--- config.mk ---
export PLATFORM = ihp-sg13g2
export DESIGN_NAME = uart_tx_cfg
export DESIGN_NICKNAME = d
export VERILOG_FILES = /design/src/rtl/uart_tx_cfg.sv
export SDC_FILE = /design/constraint.sdc
export NUM_CORES = 1
export LEC_CHECK = 0
export BUFFER_PORTS_ARGS = -buffer_cell sg13g2_buf_2
export CAP_MARGIN = 20
export CORE_UTILIZATION = 63
export CTS_CLUSTER_SIZE = 8
export DETAILED_ROUTE_END_ITERATION = 7
export GPL_TIMING_DRIVEN = 1
export MAX_ROUTING_LAYER = Metal4
export PLACE_DENSITY_LB_ADDON = 0.2
export SLEW_MARGIN = 40
export SYNTH_ARGS = -nofsm -noshare
export SYNTH_HDL_FRONTEND = slang
export SYNTH_SLANG_ARGS = --single-unit
export TNS_END_PERCENT = 10
--- constraint.sdc ---
create_clock -name CLK -period 3.34 [get_ports CLK]
set_input_delay 0.334 -clock CLK [delete_from_list [all_inputs] [get_ports CLK]]
set_output_delay 0.334 -clock CLK [all_outputs]
set_load 0.005 [all_outputs]
--- src/rtl/uart_tx_cfg.sv ---
// uart_tx_cfg: per-frame configurable UART transmitter with one-entry holding register; UART_TX_BREAK_EN adds a break generator
module uart_tx_cfg #(
  parameter int MAX_WIDTH  = 8,
  parameter int PRESCALE_W = 16
) (
  input  logic                  CLK,
  input  logic                  RST,
  input  logic [MAX_WIDTH-1:0]  P_Data,
  input  logic                  Data_Valid,
  output logic                  Data_Ready,
  input  logic [3:0]            Data_Len,
  input  logic                  PAR_EN,
  input  logic                  PAR_TYP,
  input  logic                  STOP2,
  input  logic [PRESCALE_W-1:0] Baud_Div,
`ifdef UART_TX_BREAK_EN
  input  logic                  Send_Break,
`endif
  output logic                  TX_Out,
  output logic                  Busy,
  output logic                  Frame_Done
);
  typedef enum logic [2:0] {
    ST_IDLE, ST_START, ST_DATA, ST_PARITY, ST_STOP1, ST_STOP2
`ifdef UART_TX_BREAK_EN
    , ST_BREAK
`endif
  } state_t;
  localparam logic [3:0] MW = 4'(MAX_WIDTH);
  state_t                state, state_n;
  logic [PRESCALE_W-1:0] cnt, cnt_n, cur_div, hold_div;
  logic [3:0]            bit_idx, bit_n, eff_len, cur_len, hold_len;
  logic [MAX_WIDTH-1:0]  sh, sh_n, masked, hold_data;
  logic                  hold_full, hold_par_en, hold_par, hold_stop2;
  logic                  cur_par_en, cur_par, cur_stop2;
  logic                  xfer, load, eof, tick, tx_n, done_n, brk;
  assign Data_Ready = !hold_full && !brk;
  assign xfer       = Data_Valid && Data_Ready;
  assign Busy       = (state != ST_IDLE) || hold_full;
  assign tick       = cnt == cur_div;
  // Clamp the requested length and drop data bits beyond it
  always_comb begin
    eff_len = (Data_Len < 4'd5 || Data_Len > MW) ? MW : Data_Len;
    masked  = '0;
    for (int i = 0; i < MAX_WIDTH; i++) masked[i] = (4'(i) < eff_len) & P_Data[i];
  end
  // Holding register: captures data and frame config together, parity precomputed
  always_ff @(posedge CLK or posedge RST)
    if (RST) begin
      hold_full   <= 1'b0;
      hold_data   <= '0;
      hold_len    <= MW;
      hold_par_en <= 1'b0;
      hold_par    <= 1'b0;
      hold_stop2  <= 1'b0;
      hold_div    <= '0;
    end else if (xfer) begin
      hold_full   <= 1'b1;
      hold_data   <= masked;
      hold_len    <= eff_len;
      hold_par_en <= PAR_EN;
      hold_par    <= ^masked ^ PAR_TYP;
      hold_stop2  <= STOP2;
      hold_div    <= Baud_Div;
    end else if (load) hold_full <= 1'b0;
  // Next-state, baud/bit counters, shifter and registered line value
  always_comb begin
    state_n = state;
    cnt_n   = tick ? '0 : cnt + PRESCALE_W'(1);
    bit_n   = bit_idx;
    sh_n    = sh;
    load    = 1'b0;
    eof     = 1'b0;
    done_n  = 1'b0;
    case (state)
      ST_IDLE: begin
        cnt_n = '0;
        if (hold_full) begin
          state_n = ST_START;
          load    = 1'b1;
        end
`ifdef UART_TX_BREAK_EN
        else if (Send_Break) state_n = ST_BREAK;
`endif
      end
      ST_START: if (tick) begin
        state_n = ST_DATA;
        bit_n   = '0;
      end
      ST_DATA: if (tick) begin
        sh_n  = sh >> 1;
        bit_n = bit_idx + 4'd1;
        if (bit_idx == cur_len - 4'd1) state_n = cur_par_en ? ST_PARITY : ST_STOP1;
      end
      ST_PARITY: if (tick) state_n = ST_STOP1;
      ST_STOP1: if (tick) begin
        if (cur_stop2) state_n = ST_STOP2;
        else eof = 1'b1;
      end
      ST_STOP2: eof = tick;
`ifdef UART_TX_BREAK_EN
      ST_BREAK: begin
        cnt_n = '0;
        if (!Send_Break) state_n = ST_STOP1;
      end
`endif
      default: state_n = ST_IDLE;
    endcase
    if (eof) begin
      done_n  = !brk;
      state_n = hold_full ? ST_START : ST_IDLE;
      load    = hold_full;
    end
    if (load) sh_n = hold_data;
    tx_n = (state_n == ST_START) ? 1'b0 : (state_n == ST_DATA) ? sh_n[0] :
           (state_n == ST_PARITY) ? cur_par : 1'b1;
`ifdef UART_TX_BREAK_EN
    if (state_n == ST_BREAK) tx_n = 1'b0;
`endif
  end
  // State, counters, shifter, active frame config and registered outputs
  always_ff @(posedge CLK or posedge RST)
    if (RST) begin
      state      <= ST_IDLE;
      cnt        <= '0;
      bit_idx    <= '0;
      sh         <= '0;
      cur_len    <= MW;
      cur_par_en <= 1'b0;
      cur_par    <= 1'b0;
      cur_stop2  <= 1'b0;
      cur_div    <= '0;
      TX_Out     <= 1'b1;
      Frame_Done <= 1'b0;
    end else begin
      state      <= state_n;
      cnt        <= cnt_n;
      bit_idx    <= bit_n;
      sh         <= sh_n;
      TX_Out     <= tx_n;
      Frame_Done <= done_n;
      if (load) begin
        cur_len    <= hold_len;
        cur_par_en <= hold_par_en;
        cur_par    <= hold_par;
        cur_stop2  <= hold_stop2;
        cur_div    <= hold_div;
      end
`ifdef UART_TX_BREAK_EN
      else if (state == ST_IDLE && state_n == ST_BREAK) begin
        cur_stop2 <= 1'b0;
        cur_div   <= hold_div;
      end
`endif
    end
`ifdef UART_TX_BREAK_EN
  // Break sequence flag: covers BREAK and its trailing stop bit
  always_ff @(posedge CLK or posedge RST)
    if (RST) brk <= 1'b0;
    else brk <= (state_n == ST_BREAK) || (brk && state_n != ST_IDLE);
`else
  assign brk = 1'b0;
`endif
endmodule

Word level (Yosys, flattened, before mapping)
Index checks and enable logic that the tools add are counted.
Widths: inputs -> output; s select.
{ "word_totals": {"register_bits": 88, "in_bits": 34, "word_cells": 98} }
{ "classes": {"add_sub_neg": 3, "n_lt_le_gt_ge": 10, "eq_ne": 12, "mux": 32, "n_bitwise": 9, "reduce_logical": 13} }
{ "ops": {"columns": ["cell", "n"], "rows": [
  ["$mux 16", 2],
  ["$mux 3", 9],
  ["$mux 8", 3],
  ["$pmux 3 s6", 1],
  ["$add 16x1->16 const B", 1],
  ["$eq 16x16->1", 1],
  ["$lt 3x4->1 const A", 4],
  ["$eq 3x2->1 const B", 4],
  ["$mux 1", 12],
  ["$mux 4", 3],
  ["$and 1x1->1", 8],
  ["$lt 1x4->1 const A", 2],
  ["$lt 2x4->1 const A", 2],
  ["$pmux 4 s2", 1],
  ["$reduce_bool 2->1", 4],
  ["$reduce_xor 8->1", 1],
  ["$eq 3x1->1 const B", 2],
  ["$eq 3x3->1 const B", 2],
  ["$add 4x1->4 const B", 1],
  ["$eq 4x4->1", 1],
  ["$gt 4x4->1 const B", 1],
  ["$lt 4x3->1 const B", 1],
  ["$ne 2x2->1 const B", 2],
  ["$sub 4x1->4 const B", 1],
  ["9 further kinds", 10]
]} }

Depth between registers and ports, before layout
Gate-level depths: netlist of the first run.
{ "logic_depth": {"word_depth": 10, "depth_mapped": 10} }

Worst setup path after synthesis of the first run
No wires, ideal clock.
{ "synth_path": {"kind": "register to register", "from": "reg cnt[1]", "to": "reg cur_div[10]", "setup_ns": 0.122, "arrival_ns": 1.360, "required_time_ns": 3.218, "slack_ns": 1.859, "path_stages_with_launch": 9, "path_buffers": 2, "synth_period_minus_slack_ns": 1.481, "path_cell_list": "dfrbpq_1 -> xor2_1 -> nor4_2 -> nand4_1 -> o21ai_1 -> and2_1 -> buf_8 -> buf_8 -> mux2_1"} }
{ "synth_via": {"elab_chain_len": 4} }
{ "synth_rtl": {"columns": ["element", "line_no", "rtl"], "rows": [
  ["start, declared", "31", "logic [PRESCALE_W-1:0] cnt, cnt_n, cur_div, hold_div;"],
  ["start signal, assigned", "137", "cnt <= cnt_n;"],
  ["$eq 16x16->1 *", "40", "assign tick = cnt == cur_div;"],
  ["$mux 1", "96", "ST_STOP1: if (tick) begin"],
  ["$pmux 1 s2 *", "75", "case (state)"],
  ["$mux 1 *", "109", "if (eof) begin"],
  ["end signal, assigned", "147", "cur_div <= hold_div;"],
  ["end, declared", "31", null]
]} }
Mark *: on every way between the ends. The rest lies on a longest branch, timed or not.
A chain may end at the register's enable or synchronous reset.

Final worst setup path of the first run
{ "layout_path": {"from": "reg cnt[1]", "to": "reg cur_div[12]"} }
Same word-level chain as after synthesis.

==> impl_results.md, run 1 <==
- Status: complete, but fails checks
- Failing checks: max-fanout violations
- Placement Cell Area: between 7000 and 8000 um2
- Cts bufs inserted: 17
- Synthesized cell area: 7499 um2
- Hold Crit Class: primary input to register
- Pwr Density: between 400 and 500 nW/um2
- 1st-iter DRT viols: roughly 160
- 1st-pass router iterations: 4
- Initial Util: 0.6531
- Crit-path most repeated cell: buf_1
- Final core area utilization: 0.7261
- Layout net count: about 470
- Slew margin rel.: 0.8526
- Vias in the first global route: 3,030
- Global-route wire length before repair: 18.75 mm
- CP max FO: 8
- Minimum clock period: approximately 2000 ps
- ANT cells: 0
- Post-synth net total: 401
- Pre-CTS setup slack: 1344 ps
- Post-route cell area: 8337 um2
- Pwr Total: 3.502 mW
- DRT antenna net count: 0
- Leak: approximately 250 nW
- Die width: 144.1 um
- #FFs+latches synth: between 80 and 90
- Number of max-cap violations: 0
- Die area: 20,760 um2
- CP startpoint kind: register
- Area Overhead vs Synth: 11.18%
- CP Data Arrival Time: 2290 ps
- Worst-Margin Slew: approximately 370 ps
- Area of the multi-input gates: 2901 um2
- Initial antenna violation count: 0
- Setup Fix Bufs, Post-CTS: 0
- Cts repair resizes: 0
- Root Buffer: buf_4
- Total grt overflow: 0
- Via-to-Cell Ratio: 6.272
- Drt drc: 0
- Syn Area/Cell: 20.43 um2
- Max frequency: around 500 MHz
- GRT Util Overall: 0.1096
- Clock slew at reported path FFs: 40 ps
- Top-level I/O count: 38
- CP Data Required Time: 3570 ps
- Row Count: 28
- Routed wire length: approximately 11 mm
- # setup viols final: 0
- RSZ-0062 raised after global routing: false
- Clock sinks: 88
- Hold_buf cts: 0
- Top-area cell type share of the netlist area: 0.5749
- Fillcell total: a little under 500
- Final HPWL DP: 8.698 mm
- Most frequent cell after synthesis: dfrbpq_1
- Tap cells: 0
- Synth area leader: dfrbpq_1
- Sequential share of the synthesized area: 0.5749
- VDD IR-drop max: 2529 uV
- Via count: 2,791
- Final hold vios: 0
- Top_reg_cell synth: dfrbpq_1
- CP peak stage delay: 290 ps
- GP Congestion: 0.6110
- Number of port buffers: 37
- Post-Syn Instances: 367
- Slowest stage cell, crit path: nand4_1
- Worst-skew pair later-pin latency: 340 ps
- Ranking of synthesized cells by area: dfrbpq_1 (57%), mux2_1 (11%), o21ai_1 (4.5%), xor2_1 (4.5%), xnor2_1 (3.7%)
- Unique masters post-synth: 29
- # H-tree levels: 4
- Crit path cell chain: xor2_1, nor4_2, nand4_1, o21ai_1, and2_1, buf_1, buf_1, mux2_1
- Setup_tns: 0 ps
- Core area: between 10,000 and 15,000 um2
- Pins over their slew limit: 0
- Critical path type: register to register
- Final Cycle Share: 0.6164
- Register area: 4311 um2
- Avg WL per Cell: 25.55 um
- Worst Setup End Kind: register
- Final worst setup slack: 1281 ps
- Max-fanout violation count: 1
- CTS tree: built
- CTS Buffer Depth: 2
- Syn. warnings: 1
- Synth cell count leaders: dfrbpq_1 (88), mux2_1 (44), o21ai_1 (37)
- Die H: 144.1 um
- Share of cells above drive strength 1: 0.1483
- Final Skew: roughly 9.5 ps
- Largest net degree at the start of global routing: 17
-- registers in the layout (all words and copies together), names as in the netlist, 3 cells and up --
name and count:
sh 8, cur_len 4, hold_len 4, hold_data 8, cur_div 16, cnt 16, state 3, hold_div 16
bit_idx 4
-- worst max-delay path: cells and delay by family (launching register included) --
kind                      cells  cell delay, ps
and+or+nand+nor               3             660
xor gates and xnor gates      1             120
buffers and inverters         2             460
muxes                         1             210
AOI/OAI and AO/OA             1             270
DFF                           1             220
-- stage by stage --
stage | instances | hold slack, ps
2_1_floorplan | 367 | 262.1
3_3_place_gp | 420 | 271.7
3_5_place_dp | 420 | 275.9
4_1_cts | 445 | 164.0
5_1_grt | 445 | 138.4
6_report | 445 | 171.4
-- worst paths after layout --
path                                   from           end  slack, ps  depth (start not counted)
worst max-delay path                 cnt[1]   cur_div[12]       1280                          8
worst min-delay path              P_Data[7]  hold_data[7]        170                          3
worst max register to register       cnt[1]   cur_div[12]       1280                          8
worst min register to register  hold_len[3]   hold_len[3]        280                          2
max in group asynchronous               RST     cur_stop2       2150                          6
min in group asynchronous               RST  hold_div[13]        400                          3
-- layer usage --
layer	GRT usage	vias up	routed length, um
Metal5	-	-	0
Metal1	-	1475	-
Metal4	0	0	159
Metal3	0.1257	42	5207
Metal2	0.1979	1274	6003
-- power by group --
group | internal, mW | switching, mW | total (mW)
registers | 1.98 | 0.171 | 2.15
clock network | 0.369 | 0.267 | 0.636
logic | 0.391 | 0.328 | 0.718
-- cell families (layout without fill, tap and decap cells) --
| kind of cell | count (synthesis) | after routing | synth area share |
|---|---|---|---|
| simple gates | 94 | 94 | 0.1154 |
| flops | 88 | 88 | 0.5749 |
| compound gates | 55 | 55 | 0.07037 |
| mux | 49 | 49 | 0.1198 |
| xor+xnor | 42 | 42 | 0.08130 |
| buf+inv | 39 | 117 | 0.03823 |
-- area by class of cell --
| cell class | count | share of cell area |
|---|---|---|
| multi-input cells | 240 | 0.3480 |
| inverters | 25 | 0.01632 |
| repair buffers | 67 | 0.06638 |
| clock inverters | 8 | 0.005223 |
| flip-flops and latches | 88 | 0.5171 |
| clock buffers | 17 | 0.04701 |
-- layout by cell type, fill, tap and decap left out, types with 2 or more instances in the layout --
cell,Yosys,final
buf_8,3,16
nand3_1,5,5
inv_1,25,33
nor3_1,8,8
xnor2_1,19,19
o21ai_1,37,37
buf_2,0,37
nor4_2,5,5
xor2_1,23,23
nor2_1,25,25
a22oi_1,8,8
nand4_1,4,4
mux2_2,5,5
dfrbpq_1,88,88
and4_1,2,2
a21oi_1,7,7
nand2_1,28,28
nor4_1,4,4
buf_1,11,30
or2_1,3,3
a221oi_1,2,2
nor2b_1,4,4
mux2_1,44,44
Power figures use the tool's default switching activity.
==> inputs of run 2 (changes only) <==
- CORE_UTILIZATION: 63 -> 59
- clock period: 3.34 -> 1.9 ns (I/O delays scaled with it)
==> run 2 against run 1 <==
Effect of this change:
- the flow still finishes with violations (max-fanout violations)
- power up 75%
- clock power grew 71%
- cell area is 0.35% higher
- core utilization decreased by 4.7 points
- worst setup slack got worse by 1100 ps
- sequential share of layout area down 0.18 points
- register-to-register slack got worse by 1100 ps
- clock skew shrank 5.2 ps
- sequential cell count unchanged
- critical path depth stayed put
- non-clock buffer count is 3 higher
- routed wire length decreased by 4.2%
==> impl_results.md, run 2 (synthesized netlist as in run 1, its figures left out) <==
- Status: complete, but fails checks
- Failing checks: max-fanout violations
- Clock sinks: 88 (unchanged)
- Fillcell total: 579 (+20%)
- Commonest cells after routing, fill and taps aside: dfrbpq_1 (88), mux2_1 (44), buf_2 (39)
- Hold Crit Class: primary input to register
- Leak: 295.4 nW (+17%)
- Setup Fix Bufs, Post-CTS: 0 (unchanged)
- RSZ-0062 raised after global routing: false
- Max frequency: 597.4 MHz (+23%)
- Initial Util: 0.6090 (-0.04408)
- # setup viols final: 0 (unchanged)
- Vias in the first global route: 3,050 (+0.66%)
- Final Cycle Share: 0.8811 (+0.2647)
- Worst path bufs/invs: 1 (-1)
- CTS Buffer Depth: 2 (unchanged)
- Number of port buffers: 37 (unchanged)
- Avg WL per Cell: 24.32 um (-4.8%)
- Worst Setup End Kind: register
- Worst-skew pair later-pin latency: 330 ps (about the same)
- CP peak stage delay: 240 ps (-50 ps)
- CTS tree: built
- Metal3 WL: 5.350 mm (+2.7%)
- CP Data Required Time: 2100 ps (-1470 ps)
- Clock slew at reported path FFs: 40 ps (about the same)
- # H-tree levels: 4 (unchanged)
- Largest net degree at the start of global routing: 17 (unchanged)
- VDD IR-drop max: 5932 uV (+130%)
- Cts bufs inserted: 17 (unchanged)
- Core area: 12,310 um2 (+7.2%)
- Max-fanout violation count: 1 (unchanged)
- CP max FO: 8 (unchanged)
- WHS: 35.12 ps (-136.3 ps)
- Initial antenna violation count: 0 (unchanged)
- Number of max-cap violations: 0 (unchanged)
- Area Overhead vs Synth: 11.57%
- Root Buffer: buf_4
- Total grt overflow: 0 (unchanged)
- Layout net count: 476 (+0.63%)
- Via-to-Cell Ratio: 6.208 (-1.0%)
- Die width: 147.7 um (+2.5%)
- Slew margin rel.: 0.8433 (-0.009264)
- Final hold vios: 0 (unchanged)
- Global-route wire length before repair: 18.27 mm (-2.6%)
- Pwr Density: 730.9 nW/um2 (+74%)
- 1st-pass router iterations: 4 (unchanged)
- Final HPWL DP: 8.363 mm (-3.9%)
- Routed wire length: 10.90 mm (-4.2%)
- GP Congestion: 0.7087 (+16%)
- Crit path cell chain: xor2_1, nor4_2, and4_1, buf_1, nand2_1, nor4_1, a21oi_1, o21ai_1
- CP startpoint kind: register
- Minimum clock period: 1674 ps (-384.8 ps)
- Die H: 147.7 um (+2.5%)
- Metal4 wire length: 213 um (+34%)
- Worst-Margin Slew: 392.8 ps (+23.23 ps)
- DRT antenna net count: 0 (unchanged)
- Top-level I/O count: 38 (unchanged)
- Critical path type: register to register
- Leading cell type in the layout, fill and taps excluded: dfrbpq_1
- 1st-iter DRT viols: 141 (-11%)
- Biggest regs: cnt: 16 flops, cur_div: 16 flops, hold_div: 16 flops
- ANT cells: 0 (unchanged)
- CP Data Arrival Time: 1880 ps (-410 ps)
- Die area: 21,830 um2 (+5.1%)
- Slowest stage cell, crit path: and4_1
- Pins over their slew limit: 0 (unchanged)
- Cell family with most CP delay: simple AND/OR/NAND/NOR gates
- DRT Metal2 WL: 5.331 mm (-11%)
- GRT Util Overall: 0.1024 (-0.007213)
- Tap cells: 0 (unchanged)
- Setup_tns: 0 ps (unchanged)
- Drt drc: 0 (unchanged)
- Row Count: 29 (+3.6%)
- Via count: 2,781 (-0.36%)
- Share of cells above drive strength 1: 0.1563 (+0.007935)
- Final Skew: 4.313 ps (-5.191 ps)
-- run 2: final cells by class --
cell class / count / area (um2) / share of cell area
Clock buffer: 17 / 391.9 / 0.04684
Clock inverter: 8 / 43.55 / 0.005205
Inverter: 25 / 137.9 / 0.01648
Multi-Input combinational cell: 240 / 2903 / 0.3470
Sequential cell: 88 / 4311 / 0.5153
Timing Repair Buffer: 70 / 578.8 / 0.06918
-- run 2: metal layers --
layer,share of wire,global-route usage,up-vias
Metal5,0,-,-
Metal4,0.020,0,0
Metal3,0.49,0.1269,45
Metal2,0.49,0.1727,1258
Metal1,-,-,1478
-- run 2: worst register-to-register path, stage by stage, from the launching register on --
cell and delay, ps:
dfrbpq_1 200, xor2_1 130, nor4_2 210, and4_1 240
buf_1 160, nand2_1 240, nor4_1 200, a21oi_1 70
o21ai_1 100
-- run 2: final timing paths --
kind | start | endpoint | slack [ps] | depth (start not counted)
max in group asynchronous | RST | bit_idx[0] | 1250 | 4
min in group asynchronous | RST | hold_par | 100 | 2
min | P_Data[7] | hold_data[7] | 40 | 3
max reg2reg | cnt[3] | bit_idx[3] | 230 | 8
min reg2reg | hold_len[2] | hold_len[2] | 290 | 2
max | cnt[3] | bit_idx[3] | 230 | 8
-- run 2: metrics by stage --
step / cells / setup slack, ps / util / instance area, um2 / total power, mW
after floorplan: 367 / 418.7 / - / 7501 / 4.756
after global placement: 423 / 225.9 / 0.6440 / 7929 / 5.006
after detailed placement: 423 / 197.3 / 0.6440 / 7929 / 5.044
after CTS: 448 / 164.1 / 0.6793 / 8364 / 6.152
after global routing: 448 / 46.92 / 0.6795 / 8366 / 6.412
final: 448 / 226.0 / 0.6795 / 8366 / 6.115
-- run 2: timing repair --
item                                    in CTS  in global routing
hold buffers                                 0                  0
endpoints found under the setup margin       0                  4
resized for setup                            0                  1
-- run 2: power breakdown --
part	total, mW	switching [mW]	internal, mW
combinational	1.25	0.551	0.696
clock	1.09	0.447	0.647
sequential	3.77	0.297	3.48
==> inputs of run 3 (changes only) <==
- SETUP_SLACK_MARGIN: unset -> 0.3
==> run 3 against run 2 <==
Effect of this change:
- the flow still finishes with violations (max-fanout violations)
- sequential power is essentially flat
- critical path depth grew 1
- routed wire length grew 2.5%
- sequential cell count is the same
- combinational power grew 5%
- power grew 1.0%
- clock power is essentially flat
- register-to-register slack gained 160 ps
- non-clock buffer count grew 19
==> impl_results.md, run 3 (synthesized netlist as in run 1, its figures left out) <==
- Seq pwr share: 0.611 (-0.006)
- Cts bufs inserted: 17 (unchanged)
- Routed wire length: 11.16 mm (+2.5%)
- Largest net degree at the start of global routing: 17 (unchanged)
- Via count: 2,827 (+1.7%)
- Worst-skew pair later-pin latency: 330 ps (about the same)
- Via-to-Cell Ratio: 6.054 (-2.5%)
- Die area: 21,830 um2 (unchanged)
- Number of port buffers: 37 (unchanged)
- Critical path type: register to register
- RSZ-0062 raised after global routing: true
- Layout net count: 495 (+4.0%)
- Cell family with most CP delay: simple AND/OR/NAND/NOR gates
- Minimum clock period: 1518 ps (-155.6 ps)
- Worst Setup End Kind: register
- Final worst setup slack: 381.6 ps (+155.6 ps)
- CTS tree: built
- Worst R2R Path Depth: 9 (+1)
- Net Switching: 1.315 mW (+1.6%)
- Switching share of power: 0.2128 (+0.001088)
- Avg WL per Cell: 23.90 um (-1.7%)
- R2R Setup Slk: 380 ps (+160 ps)
- GP Congestion: 0.7087 (unchanged)
- Share of cells above drive strength 1: 0.1863 (+0.03005)
- Drt drc: 0 (unchanged)
- Row Count: 29 (unchanged)
- GRT Max-Usage Layer: Metal2
- 1st-pass router iterations: 4 (unchanged)
- Final Skew: 3.801 ps (-0.5124 ps)
- Max-fanout violation count: 1 (unchanged)
- Global Route Metal2 Usage: 0.1732 (+0.0004228)
- Placement Cell Area: 7929 um2 (unchanged)
- Biggest regs: cnt: 16 flops, cur_div: 16 flops, hold_div: 16 flops
- Hold_buf cts: 0 (unchanged)
- Combinational Power Share: 0.212 (+0.008)
- Worst path bufs/invs: 3 (+2)
- CP startpoint kind: register
- Hold EP: hold_data[7]
- Crit-path most repeated cell: buf_1
- Setup_tns: 0 ps (unchanged)
- Top-level I/O count: 38 (unchanged)
- DRT antenna net count: 0 (unchanged)
- Metal4 Use GR: 0 (unchanged)
- Commonest cells after routing, fill and taps aside: dfrbpq_1 (80), buf_2 (45), mux2_1 (44)
- Die width: 147.7 um (unchanged)
- Pins over their slew limit: 0 (unchanged)
- Pre-CTS setup slack: 197.3 ps (unchanged)
- Status: complete, but fails checks
- CP Data Required Time: 2120 ps (+20 ps)
- Final hold vios: 0 (unchanged)
- # setup viols final: 0 (unchanged)
- Worst reg2reg path endpoint: cur_div[2]
- Final Cycle Share: 0.7992 (-0.08187)
- ANT cells: 0 (unchanged)
- Initial Util: 0.6090 (unchanged)
- Internal power: 4.864 mW (+0.90%)
- Max frequency: 658.6 MHz (+10%)
- # H-tree levels: 4 (unchanged)
- VDD IR-drop max: 5790 uV (-2.4%)
- Core area: 12,310 um2 (unchanged)
- Final HPWL DP: 8.363 mm (unchanged)
- Die H: 147.7 um (unchanged)
- Min-Delay Path Depth: 3 (unchanged)
- Initial antenna violation count: 0 (unchanged)
- Area Overhead vs Synth: 14.03%
- Root Buffer: buf_4
- R2r startpoint: cnt[3]
- CP peak stage delay: 200 ps (-40 ps)
- Leading cell type in the layout, fill and taps excluded: dfrbpq_1
- Post-route cell area: 8551 um2 (+2.2%)
- Worst-Margin Slew: 377.4 ps (-15.46 ps)
- Fillcell total: 564 (-2.6%)
- CP max FO: 6 (-2)
- Slew margin rel.: 0.8495 (+0.006167)
- 1st-iter DRT viols: 157 (+11%)
- Clock Power Share: 0.177 (-0.002)
- Number of max-cap violations: 0 (unchanged)
- Metal3 Use GR: 0.1270 (+0.0001618)
- Leak: 288.3 nW (-2.4%)
- Slowest stage cell, crit path: dfrbpq_2
- Crit path cell chain: xor2_1, nor4_2, nand4_1, o21ai_1, and2_2, buf_1, buf_1, buf_1, mux2_1
- Worst hold start: P_Data[7]
- Failing checks: max-fanout violations
- Tap cells: 0 (unchanged)
- Clock slew at reported path FFs: 30 ps (about the same)
- Total grt overflow: 0 (unchanged)
- GRT Util Overall: 0.1026 (+0.0001918)
- CP Data Arrival Time: 1730 ps (-150 ps)
- Clock sinks: 88 (unchanged)
- CTS Buffer Depth: 2 (unchanged)
- Vias in the first global route: 3,059 (+0.30%)
- Pwr Density: 722.5 nW/um2 (-1.2%)
- Hold Crit Class: primary input to register
- Global-route wire length before repair: 18.31 mm (+0.24%)
[run 3: cell count changes in the layout (fill, tap and decap cells not counted), moves of 6 or more]
cell | previous run | this run
buf_1 | 31 | 43
dfrbpq_1 | 88 | 80
dfrbpq_2 | 0 | 8
buf_2 | 39 | 45
[run 3: worst reg2reg max path: stages (launching register included)]
cell and delay [ps]:
dfrbpq_2 200, xor2_1 130, nor4_2 190, nand4_1 160
o21ai_1 150, and2_2 170, buf_1 90, buf_1 70
buf_1 90, mux2_1 160
[run 3: stage by stage]
stage	util	power, mW	cells	hold slack [ps]
floorplan	-	4.756	367	262.1
global placement	0.6440	5.006	423	273.3
detailed placement	0.6440	5.044	423	279.6
CTS	0.6801	6.158	449	21.52
global route	0.6945	6.483	467	8.275
finish	0.6945	6.179	467	36.60
[run 3: routing by layer]
| layer | wire length, um | vias up |
|---|---|---|
| Metal3 | 5376 | 48 |
| Metal5 | 0 | - |
| Metal2 | 5457 | 1265 |
| Metal1 | - | 1514 |
| Metal4 | 328 | 0 |
[run 3: cell type report]
type | count | area (um2) | area share
clock inverter | 8 | 43.55 | 0.005092
sequential | 88 | 4326 | 0.5058
clock buffer | 17 | 391.9 | 0.04583
multi-input combinational | 240 | 2918 | 0.3412
timing repair buffer | 89 | 734.8 | 0.08593
inverter | 25 | 137.9 | 0.01613
[run 3: power by group through the flow]
stage	registers (mW)	logic, mW	clock network [mW]
finish	3.78	1.31	1.09
global route	3.84	1.45	1.19
CTS	3.78	1.26	1.12
detailed placement	3.81	1.24	0
global placement	3.80	1.21	0
floorplan	3.68	1.07	0
[run 3: repair_timing]
action                     4_1_cts  5_1_grt
setup endpoints to repair       22       36
pin swaps                        1       16
gates resized for setup          1       16
setup buffers                    1       18
[run 3: worst max path at each step]
stage | end | depth (start not counted) | startpoint | slack (ps)
detailed placement | sh[2] | 9 | cnt[10] | 200
finish | cur_div[2] | 9 | cnt[3] | 380
global route | cur_div[2] | 9 | cnt[3] | 190
floorplan | cur_div[10] | 8 | cnt[1] | 420
global placement | cur_div[4] | 7 | cur_div[3] | 230
CTS | bit_idx[3] | 8 | cnt[3] | 250
